[src/rtl/mem_stage_if.sv]
// Data-memory request/acknowledge bus between the MEM stage and data memory.
// master: the pipeline stage issuing requests; slave: the memory answering them.
interface mem_stage_if #(
  parameter int WIDTH = 32
);
  logic             req;
  logic             we;
  logic [WIDTH-3:0] addr;
  logic [3:0]       be;
  logic [WIDTH-1:0] wdata;
  logic [WIDTH-1:0] rdata;
  logic             ack;

  modport master (
    output req, we, addr, be, wdata,
    input  rdata, ack
  );

  modport slave (
    input  req, we, addr, be, wdata,
    output rdata, ack
  );
endinterface

[src/rtl/mem_stage.sv]
// mem_stage: memory-access stage between EX and WB of the five-stage pipeline.
// Non-memory instructions pass to WB with one cycle of latency. Loads and
// stores are issued on the dmem req/ack bus; EX is stalled (in_ready low) and
// WB receives bubbles until the access completes.
// Optional feature: define MEM_TIMEOUT_EN to abandon an access that has not
// been acknowledged within TIMEOUT cycles (sticky mem_err, Z_out forced to 0).
//
// Opcode encoding (IR[WIDTH-1:WIDTH-6]):
//   NOP 6'h00  ADD 6'h01  SUB 6'h02
//   LW  6'h10 (word)  LH 6'h11 (half)  LD 6'h12 (byte)
//   SW  6'h14 (word)  SH 6'h15 (half)  SD 6'h16 (byte)
//   HALT 6'h3F
module mem_stage #(
  parameter int                 WIDTH   = 32,
  parameter logic [WIDTH-1:0]   NOP_IR  = 32'h0000_0000,
  parameter int                 TIMEOUT = 15
) (
  input  logic             clk,
  input  logic             rst_n,
  input  logic             in_valid,
  output logic             in_ready,
  input  logic [WIDTH-1:0] IR_in,
  input  logic [WIDTH-3:0] PC_in,
  input  logic [WIDTH-1:0] Z_in,
  input  logic [WIDTH-1:0] B_in,
  mem_stage_if.master      dmem,
  output logic [WIDTH-1:0] IR_out,
  output logic [WIDTH-3:0] PC_out,
  output logic [WIDTH-1:0] Z_out,
  output logic             halted,
  output logic             mem_err
);

  localparam logic [5:0] OP_LW   = 6'h10;
  localparam logic [5:0] OP_LH   = 6'h11;
  localparam logic [5:0] OP_LD   = 6'h12;
  localparam logic [5:0] OP_SW   = 6'h14;
  localparam logic [5:0] OP_SH   = 6'h15;
  localparam logic [5:0] OP_SD   = 6'h16;
  localparam logic [5:0] OP_HALT = 6'h3F;

  typedef enum logic {IDLE, ACCESS} state_t;

  state_t           state_reg, state_next;
  logic [WIDTH-1:0] ir_out_reg, ir_out_next;
  logic [WIDTH-3:0] pc_out_reg, pc_out_next;
  logic [WIDTH-1:0] z_out_reg, z_out_next;
  logic [WIDTH-1:0] ir_lat_reg, ir_lat_next;
  logic [WIDTH-3:0] pc_lat_reg, pc_lat_next;
  logic [WIDTH-1:0] z_lat_reg, z_lat_next;
  logic             req_reg, req_next;
  logic             we_reg, we_next;
  logic [WIDTH-3:0] addr_reg, addr_next;
  logic [3:0]       be_reg, be_next;
  logic [WIDTH-1:0] wdata_reg, wdata_next;
  logic             halted_reg, halted_next;
  logic             ready_reg, ready_next;
  logic             err_reg, err_next;

`ifdef MEM_TIMEOUT_EN
  localparam int CNT_W = $clog2(TIMEOUT + 1);
  logic [CNT_W-1:0] cnt_reg, cnt_next;
`endif

  logic [5:0] op_in;
  logic [5:0] op_lat;
  logic       accept;
  logic       in_is_mem;
  logic       in_is_store;
  logic [3:0] in_be;
  logic [WIDTH-1:0] in_wdata;
  logic [WIDTH-1:0] load_data;

  assign op_in  = IR_in[WIDTH-1 -: 6];
  assign op_lat = ir_lat_reg[WIDTH-1 -: 6];
  assign accept = in_valid & ready_reg;

  // Decode the incoming instruction: memory class, lane enables and store data.
  always_comb begin
    in_is_mem   = 1'b0;
    in_is_store = 1'b0;
    in_be       = 4'b0000;
    in_wdata    = B_in;
    case (op_in)
      OP_LW, OP_SW: begin
        in_is_mem   = 1'b1;
        in_is_store = (op_in == OP_SW);
        in_be       = 4'b1111;
        in_wdata    = B_in;
      end
      OP_LH, OP_SH: begin
        in_is_mem   = 1'b1;
        in_is_store = (op_in == OP_SH);
        in_be       = 4'b0011 << {Z_in[1], 1'b0};
        in_wdata    = {(WIDTH/16){B_in[15:0]}};
      end
      OP_LD, OP_SD: begin
        in_is_mem   = 1'b1;
        in_is_store = (op_in == OP_SD);
        in_be       = 4'b0001 << Z_in[1:0];
        in_wdata    = {(WIDTH/8){B_in[7:0]}};
      end
      default: ;
    endcase
  end

  // Right-justify and zero-extend the addressed part of the read data.
  always_comb begin
    load_data = '0;
    case (op_lat)
      OP_LW:   load_data = dmem.rdata;
      OP_LH:   load_data = {{(WIDTH-16){1'b0}}, 16'(dmem.rdata >> {z_lat_reg[1], 4'b0000})};
      OP_LD:   load_data = {{(WIDTH-8){1'b0}}, 8'(dmem.rdata >> {z_lat_reg[1:0], 3'b000})};
      default: load_data = z_lat_reg;
    endcase
  end

  // Next-state and output logic; WB sees a bubble unless something completes.
  always_comb begin
    state_next  = state_reg;
    ir_out_next = NOP_IR;
    pc_out_next = '0;
    z_out_next  = '0;
    ir_lat_next = ir_lat_reg;
    pc_lat_next = pc_lat_reg;
    z_lat_next  = z_lat_reg;
    req_next    = req_reg;
    we_next     = we_reg;
    addr_next   = addr_reg;
    be_next     = be_reg;
    wdata_next  = wdata_reg;
    halted_next = halted_reg;
    err_next    = err_reg;
`ifdef MEM_TIMEOUT_EN
    cnt_next    = cnt_reg;
`endif
    case (state_reg)
      IDLE: begin
        if (accept) begin
          if (in_is_mem) begin
            state_next  = ACCESS;
            ir_lat_next = IR_in;
            pc_lat_next = PC_in;
            z_lat_next  = Z_in;
            req_next    = 1'b1;
            we_next     = in_is_store;
            addr_next   = Z_in[WIDTH-1:2];
            be_next     = in_be;
            wdata_next  = in_wdata;
`ifdef MEM_TIMEOUT_EN
            cnt_next    = '0;
`endif
          end else begin
            ir_out_next = IR_in;
            pc_out_next = PC_in;
            z_out_next  = Z_in;
            if (op_in == OP_HALT) begin
              halted_next = 1'b1;
            end
          end
        end
      end
      ACCESS: begin
        if (dmem.ack) begin
          state_next  = IDLE;
          req_next    = 1'b0;
          we_next     = 1'b0;
          be_next     = 4'b0000;
          ir_out_next = ir_lat_reg;
          pc_out_next = pc_lat_reg;
          z_out_next  = load_data;
        end
`ifdef MEM_TIMEOUT_EN
        else if (cnt_reg == CNT_W'(TIMEOUT - 1)) begin
          // Give up on the access; the instruction still retires with Z=0.
          state_next  = IDLE;
          req_next    = 1'b0;
          we_next     = 1'b0;
          be_next     = 4'b0000;
          err_next    = 1'b1;
          ir_out_next = ir_lat_reg;
          pc_out_next = pc_lat_reg;
          z_out_next  = '0;
        end else begin
          cnt_next = cnt_reg + 1'b1;
        end
`endif
      end
      default: state_next = IDLE;
    endcase
    ready_next = (state_next == IDLE) && !halted_next;
  end

  // State and output registers, cleared asynchronously by rst_n.
  always_ff @(posedge clk or negedge rst_n) begin
    if (!rst_n) begin
      state_reg  <= IDLE;
      ir_out_reg <= NOP_IR;
      pc_out_reg <= '0;
      z_out_reg  <= '0;
      ir_lat_reg <= NOP_IR;
      pc_lat_reg <= '0;
      z_lat_reg  <= '0;
      req_reg    <= 1'b0;
      we_reg     <= 1'b0;
      addr_reg   <= '0;
      be_reg     <= 4'b0000;
      wdata_reg  <= '0;
      halted_reg <= 1'b0;
      ready_reg  <= 1'b0;
      err_reg    <= 1'b0;
`ifdef MEM_TIMEOUT_EN
      cnt_reg    <= '0;
`endif
    end else begin
      state_reg  <= state_next;
      ir_out_reg <= ir_out_next;
      pc_out_reg <= pc_out_next;
      z_out_reg  <= z_out_next;
      ir_lat_reg <= ir_lat_next;
      pc_lat_reg <= pc_lat_next;
      z_lat_reg  <= z_lat_next;
      req_reg    <= req_next;
      we_reg     <= we_next;
      addr_reg   <= addr_next;
      be_reg     <= be_next;
      wdata_reg  <= wdata_next;
      halted_reg <= halted_next;
      ready_reg  <= ready_next;
      err_reg    <= err_next;
`ifdef MEM_TIMEOUT_EN
      cnt_reg    <= cnt_next;
`endif
    end
  end

  assign in_ready   = ready_reg;
  assign IR_out     = ir_out_reg;
  assign PC_out     = pc_out_reg;
  assign Z_out      = z_out_reg;
  assign halted     = halted_reg;
  assign dmem.req   = req_reg;
  assign dmem.we    = we_reg;
  assign dmem.addr  = addr_reg;
  assign dmem.be    = be_reg;
  assign dmem.wdata = wdata_reg;

`ifdef MEM_TIMEOUT_EN
  assign mem_err = err_reg;
`else
  assign mem_err = 1'b0;
`endif

endmodule

[src/flat_wrapper.sv]
// flat-port wrapper written by rule: the top's interface ports become plain ports
module mem_stage_flat 
#(
  parameter int                 WIDTH   = 32,
  parameter logic [WIDTH-1:0]   NOP_IR  = 32'h0000_0000,
  parameter int                 TIMEOUT = 15
)
  (clk, rst_n, in_valid, in_ready, IR_in, PC_in, Z_in, B_in, IR_out, PC_out, Z_out, halted, mem_err, dmem_req, dmem_we, dmem_addr, dmem_be, dmem_wdata, dmem_rdata, dmem_ack);
  mem_stage_if #(.WIDTH(WIDTH)) dmem_i ();
  input  logic clk;
  input  logic rst_n;
  input  logic in_valid;
  output logic in_ready;
  input  logic [WIDTH-1:0] IR_in;
  input  logic [WIDTH-3:0] PC_in;
  input  logic [WIDTH-1:0] Z_in;
  input  logic [WIDTH-1:0] B_in;
  output logic [WIDTH-1:0] IR_out;
  output logic [WIDTH-3:0] PC_out;
  output logic [WIDTH-1:0] Z_out;
  output logic halted;
  output logic mem_err;
  output wire logic [$bits(dmem_i.req)-1:0] dmem_req;
  output wire logic [$bits(dmem_i.we)-1:0] dmem_we;
  output wire logic [$bits(dmem_i.addr)-1:0] dmem_addr;
  output wire logic [$bits(dmem_i.be)-1:0] dmem_be;
  output wire logic [$bits(dmem_i.wdata)-1:0] dmem_wdata;
  input wire logic [$bits(dmem_i.rdata)-1:0] dmem_rdata;
  input wire logic [$bits(dmem_i.ack)-1:0] dmem_ack;
  assign dmem_req = dmem_i.req;
  assign dmem_we = dmem_i.we;
  assign dmem_addr = dmem_i.addr;
  assign dmem_be = dmem_i.be;
  assign dmem_wdata = dmem_i.wdata;
  assign dmem_i.rdata = dmem_rdata;
  assign dmem_i.ack = dmem_ack;
  mem_stage #(.WIDTH(WIDTH), .NOP_IR(NOP_IR), .TIMEOUT(TIMEOUT)) u_core (.clk(clk), .rst_n(rst_n), .in_valid(in_valid), .in_ready(in_ready), .IR_in(IR_in), .PC_in(PC_in), .Z_in(Z_in), .B_in(B_in), .dmem(dmem_i), .IR_out(IR_out), .PC_out(PC_out), .Z_out(Z_out), .halted(halted), .mem_err(mem_err));
endmodule
[config.mk]
export PLATFORM = ihp-sg13g2
export DESIGN_NAME = mem_stage_flat
export DESIGN_NICKNAME = d
export VERILOG_FILES = /design/src/rtl/mem_stage_if.sv /design/src/rtl/mem_stage.sv /design/src/flat_wrapper.sv
export SDC_FILE = /design/constraint.sdc
export NUM_CORES = 1
export LEC_CHECK = 0
export ABC_AREA = 1
export BUFFER_PORTS_ARGS = -buffer_cell sg13g2_buf_2
export CORE_AREA = 18 18 201 204
export CTS_CLUSTER_DIAMETER = 40
export DETAILED_ROUTE_END_ITERATION = 10
export DIE_AREA = 0 0 219 222
export GPL_TIMING_DRIVEN = 0
export PLACE_DENSITY = 0.84
export SLEW_MARGIN = 20
export SYNTH_ARGS = -nofsm -noshare
export SYNTH_HDL_FRONTEND = slang
export SYNTH_SLANG_ARGS = --single-unit
[constraint.sdc]
create_clock -name clk -period 1.5 [get_ports clk]
set_input_delay 0.15 -clock clk [delete_from_list [all_inputs] [get_ports clk]]
set_output_delay 0.15 -clock clk [all_outputs]
set_load 0.005 [all_outputs]
==> impl_metrics.py, run 1 <==
metrics = {
    "outcome": {
        "status": "finished, final reports clean",
    },
    "worst_setup_path": {
        "critPathLaunch": "u_core.ir_lat_reg[28]",
        "end_kind": "flop",
        "worstPathMaxFanout": 8,
        "crit_path_start_kind": "flop",
        "cpMaxStageDelayCell": "dfrbpq_1",
        "worstRegToRegCells": 12,
        "arrival_ps": 1550,
        "cp.required_ps": 1650,
        "crit_type": "flop to flop",
        "path_cells": "inv_2, nand2_2, nor2_2, nand3_1, buf_4, inv_8, buf_16, buf_4, buf_8, buf_4, a22oi_1, o21ai_1",
        "r2r_slack_ps": 110,
        "regToRegStartpoint": "u_core.ir_lat_reg[28]",
        "crit_path_end": "u_core.Z_out[21]",
        "slowest_delay_ps": 170,
        "cp_common_cell": "buf_4",
        "r2r-end": "u_core.Z_out[21]",
    },
    "global_routing": {
        "grt.overflow.total": 0,
        "grt_start_max_net_pins": 9,
        "track_usage_pct": 12.7,
        "antenna_found_initial": 0,
        "grt_pass1_wl_mm": 69.3,
        "grt_pass1_vias": 9121,
    },
    "cells_and_area": {
        "antennaDiodeCount": 0,
        "nets": 1652,
        "drive_above_1_share_pct": 32.3,
        "areaGrowthSynthToFinish_pct": 34.2,
        "final_util_pct": 74.8,
    },
    "power_and_ir_drop": {
        "leakagePower_nw": 761,
        "ir_worst_vdd_uv": 36000,
        "pwr-share-clk_pct": 35.5,
        "p_comb_share_pct": 13.7,
        "swShare_pct": 19.6,
        "internal_power_w": 0.0159,
        "power_frac_seq_pct": 50.8,
        "pwr_density_cell_nw_per_um2": 800,
        "p_sw_w": 0.00389,
    },
    "synth": {
        "syn-num-nets": 1167,
        "synth_area_sq_um": 18400,
        "synth_area_leaders": "dfrbpq_1, nand2_1, o21ai_1, mux2_1, buf_8",
        "synth_top_area_share_pct": 60.9,
        "synth_top_cell_by_area": "dfrbpq_1",
        "synth_common_cells": "dfrbpq_1, nand2_1, o21ai_1",
        "yosys_most_used_dff": "dfrbpq_1",
        "ys_seq_elements": 229,
        "synth_cell_types": 27,
        "ys.warnings.count": 1,
        "post-synth-top-count-cell": "dfrbpq_1",
        "synth_area_per_cell_sq_um": 18.3,
        "syn_inst": 1005,
        "yosysSeqAreaShare_pct": 60.9,
    },
    "timing": {
        "drv_fanout": 0,
        "setup-violations-final": 0,
        "max_freq_mhz": 719,
        "fin_crit_ps": 1390,
        "tns_ps": 0,
        "skew_ps": 4.64,
        "slew_headroom_pct": 88.1,
        "drv_slew": 0,
        "tightest_slew_ps": 299,
        "hold_violations": 0,
        "layout_setup_ws_ps": 110,
        "timing.final.crit_share_pct": 92.7,
        "rsz0062_at_grt": "false",
    },
    "detailed_routing": {
        "first_pass_iters": 4,
        "vias_per_cell": 6.03,
        "wl_per_cell_um": 31.9,
        "via_count": 9134,
        "wirelength_mm": 48.4,
        "drt_iter0_drc": 628,
        "ant_nets": 0,
        "drc": 0,
    },
    "floorplanning": {
        "die_h_um": 222,
        "fp.dieW_um": 219,
        "start_util_pct": 55.7,
        "taps": 0,
        "core_area_sq_um": 33100,
        "die_area_sq_um": 48600,
        "ioPinCount": 327,
        "rows": 48,
    },
    "hold_path": {
        "hold_path_class": "primary input to flop",
        "min-delay-start": "IR_in[15]",
    },
    "clocking": {
        "clkTransAtPathRegs_ps": 20,
        "clk_latency_ps": 300,
        "cts_tree": "done",
        "cts.sinks": 229,
        "cts_max_level": 3,
        "cts_buffer_depth": 3,
        "cts_buffers": 49,
        "cts-root-buf": "buf_8",
    },
    "placed_design": {
        "dp_hpwl_mm": 37.9,
        "pre_cts_ws_ps": -238,
        "place.port_buffers": 324,
        "gp_congestion": 0.604,
    },
    "job": {
        "maxCapViolCount": 0,
    },
}
worst min-delay path by stage:
stage	end	slack [ps]	cells past startpoint
floorplan	u_core.IR_out[0]	250	0
global placement	u_core.ir_lat_reg[31]	270	2
detailed placement	u_core.ir_lat_reg[31]	270	2
CTS	u_core.ir_lat_reg[7]	1	3
global route	u_core.Z_out[29]	0.7	3
finish	u_core.IR_out[15]	20	3
per-stage QoR:
stage / power (W) / std cells / hold slack (ps) / instance area [sq um]
after global routing: 0.0204 / 1515 / 0.702 / 24700
after detailed placement: 0.0127 / 1425 / 273 / 22100
after global placement: 0.0126 / 1329 / 272 / 21400
after CTS: 0.0197 / 1503 / 1.20 / 24500
after floorplan: 0.0114 / 1005 / 247 / 18400
final: 0.0198 / 1515 / 22.9 / 24700
layout make-up:
class / count / area, sq um
plain buffers: 91 / 1200
clock buffers: 57 / 2260
clock inverters: 19 / 165
fillers: 1319 / 8350
inverters: 103 / 613
multi-input cells: 581 / 5400
flip-flops and latches: 229 / 11200
tie cells: 1 / 7.26
repair buffers: 434 / 3890
power groups by stage:
stage	clock (W)	sequential (W)	combinational, W
finish	0.00703	0.0101	0.00271
global route	0.00729	0.0101	0.00295
CTS	0.00705	0.0100	0.00265
detailed placement	0	0.0101	0.00262
global placement	0	0.0101	0.00244
floorplan	0	0.0100	0.00136
layer usage:
metal | track usage, % | wire (um) | vias up
Metal5 | 0.0714 | 104 | -
Metal4 | 0.257 | 2230 | 9
Metal3 | 20.6 | 22000 | 383
Metal2 | 31.0 | 24000 | 4265
Metal1 | - | - | 4477
layout by cell type (no fill, tap or decap), types with 38 or more instances in the layout:
cell	count
a21oi_1	41
a22oi_1	41
buf_1	125
buf_16	43
buf_2	345
dfrbpq_1	229
inv_1	93
mux2_1	38
nand2_1	209
o21ai_1	163
logic make-up (layout without fill, tap and decap cells):
| group | count (synthesis) | count (layout) | share of synthesized area [%] |
|---|---|---|---|
| AND/OR/NAND/NOR | 280 | 280 | 11.7 |
| AO/OA/AOI/OAI | 263 | 263 | 13.8 |
| buffers and inverters | 194 | 704 | 9.82 |
| other | 1 | 1 | 0.0394 |
| flip-flops | 229 | 229 | 60.9 |
| multiplexers | 38 | 38 | 3.74 |
what timing repair did:
action,in CTS,in global routing
pin swaps,0,2
hold buffers,2,9
endpoints found under the hold margin,2,9
setup endpoints to repair,108,101
cloned,0,0
resized for setup,6,14
setup buffers,0,3
critical path: cells and delay by family (launching register included):
family / cells / cell delay [ps]
flip-flops: 1 / 170
buffers and inverters: 7 / 620
AND/OR/NAND/NOR: 3 / 270
AO/OA/AOI/OAI: 2 / 180
Power figures use the tool's default switching activity.
==> inputs of run 2 (changes only) <==
Settings changed: MAX_ROUTING_LAYER set to Metal4, REMOVE_ABC_BUFFERS set to 1.
==> run 2 against run 1 <==
Final area fell by 3.7%. Combinational power fell by 7.7%. Non-clock buffer count is 61 lower. Clock skew grew 6.3 ps. Critical path depth fell by 2. Highest routed layer is now Metal4.
==> impl_metrics.py, run 2 (same netlist as run 1, synthesis figures left out) <==
metrics = {
    "outcome": {
        "status": "finished, final reports clean",
    },
    "power_and_ir_drop": {
        "pwr_density_cell_nw_per_um2": 822,
        "ir_worst_vdd_uv": 9800,
        "leakagePower_nw": 792,
    },
    "worst_setup_path": {
        "worstRegToRegCells": 10,
        "arrival_ps": 1590,
        "worstPathMaxFanout": 8,
        "crit_type": "flop to flop",
        "regToRegStartpoint": "u_core.ir_lat_reg[30]",
        "end_kind": "flop",
        "r2r_slack_ps": 90,
        "cp.required_ps": 1670,
        "r2r-end": "u_core.Z_out[3]",
        "crit_path_start_kind": "flop",
    },
    "cells_and_area": {
        "seq_area_sq_um": 11200,
        "multi_input_area_sq_um": 5400,
        "areaGrowthSynthToFinish_pct": 29.3,
        "drive_above_1_share_pct": 31.9,
        "nets": 1591,
        "final_common_cell": "buf_2",
        "antennaDiodeCount": 0,
        "final_cell_mix": "buf_2, dfrbpq_1, nand2_1",
        "fillers": 1405,
    },
    "hold_path": {
        "min_path_cells": 3,
        "hold_end": "u_core.Z_out[30]",
        "min-delay-start": "Z_in[30]",
        "hold_path_class": "primary input to flop",
    },
    "global_routing": {
        "grt_use_metal2_pct": 32.0,
        "grt_pass1_wl_mm": 68.9,
        "metal4_usage_pct": 1.50,
        "grt.overflow.total": 0,
        "grt_pass1_vias": 9022,
        "antenna_found_initial": 0,
        "gr-usage-metal3_pct": 18.2,
        "top_usage_layer": "Metal2",
        "track_usage_pct": 17.3,
        "grt_start_max_net_pins": 9,
    },
    "floorplanning": {
        "core_area_sq_um": 33100,
        "die_h_um": 222,
        "die_area_sq_um": 48600,
        "ioPinCount": 327,
        "start_util_pct": 55.7,
        "rows": 48,
        "fp.dieW_um": 219,
        "taps": 0,
    },
    "timing": {
        "max_freq_mhz": 707,
        "skew_ps": 10.9,
        "slew_headroom_pct": 89.1,
        "setup-violations-final": 0,
        "fin_crit_ps": 1410,
        "drv_slew": 0,
        "rsz0062_at_grt": "false",
        "hold_violations": 0,
        "timing.hold.ws_ps": 27.0,
        "drv_fanout": 0,
        "timing.final.crit_share_pct": 94.3,
        "tightest_slew_ps": 273,
        "tns_ps": 0,
    },
    "placed_design": {
        "gp_congestion": 0.713,
        "dp_hpwl_mm": 36.2,
        "place.port_buffers": 325,
    },
    "detailed_routing": {
        "ant_nets": 0,
        "wirelength_mm": 47.5,
        "drt_iter0_drc": 527,
        "wl_per_cell_um": 32.7,
        "via_count": 8927,
        "vias_per_cell": 6.14,
        "first_pass_iters": 4,
        "drc": 0,
    },
    "clocking": {
        "cts_max_level": 3,
        "cts.sinks": 229,
        "clk_latency_ps": 300,
        "cts_buffer_depth": 3,
        "cts-root-buf": "buf_8",
        "clkTransAtPathRegs_ps": 20,
        "cts_buffers": 49,
        "cts_tree": "done",
    },
    "job": {
        "maxCapViolCount": 0,
    },
}
-- run 2: changes by cell type in the layout (fill, tap and decap cells not counted), sizes merged --
| cell | previous run | this run |
|---|---|---|
| dlygate4sd3 | 11 | 5 |
| inv | 122 | 121 |
| buf | 571 | 516 |
-- run 2: layout make-up --
class	instances	area share, %
clock buffers	57	9.66
multi-input cells	581	22.7
inverters	103	2.58
clock inverters	18	0.480
tie cells	1	0.0304
repair buffers	464	17.5
flip-flops and latches	229	47.1
-- run 2: worst max path at each step --
stage | slack (ps) | startpoint | cells after the start | end
2_1_floorplan | -1850 | IR_in[30] | 7 | u_core.dmem.wdata[15]
3_3_place_gp | -3220 | IR_in[31] | 7 | u_core.dmem.wdata[31]
3_5_place_dp | -530 | IR_in[31] | 13 | u_core.dmem.wdata[14]
4_1_cts | 3 | u_core.state_reg | 12 | u_core.PC_out[13]
5_1_grt | 7 | u_core.ir_lat_reg[30] | 10 | u_core.Z_out[2]
6_report | 90 | u_core.ir_lat_reg[30] | 10 | u_core.Z_out[3]
-- run 2: metrics by stage --
stage	setup WS (ps)	utilization [%]	area [sq um]	cells	total power [W]
floorplan	-1850	-	17200	914	0.0112
global placement	-3220	61.0	20200	1239	0.0124
detailed placement	-526	63.8	21100	1367	0.0125
CTS	3.07	71.5	23700	1445	0.0196
global route	7.09	72.0	23800	1453	0.0202
finish	85.3	72.0	23800	1453	0.0196
-- run 2: layer usage --
| layer | vias up | share of wire [%] | wire length (um) |
|---|---|---|---|
| Metal5 | - | 0 | 0 |
| Metal4 | 0 | 6.5 | 3080 |
| Metal3 | 326 | 42 | 19800 |
| Metal2 | 4255 | 52 | 24600 |
| Metal1 | 4346 | - | - |
-- run 2: power breakdown --
part           internal [W]  total (W)  switching [W]
Combinational       0.00115    0.00250        0.00135
Clock               0.00492    0.00703        0.00211
Sequential          0.00973     0.0101       0.000331
-- run 2: repair_timing --
item,CTS,global route
hold endpoints to repair,0,5
setup endpoints to repair,119,113
pin swaps,2,0
hold buffers,0,5
cloned,0,0
gates resized for setup,32,23
setup buffers,4,4
-- run 2: critical path, stage by stage (launching register included) --
cell and delay [ps]:
dfrbpq_1 210, nand2_2 70, nor2_2 120, o21ai_1 80
buf_1 140, buf_2 170, buf_2 160, nand2_1 50
nand3_1 120, o21ai_1 120, o21ai_1 60
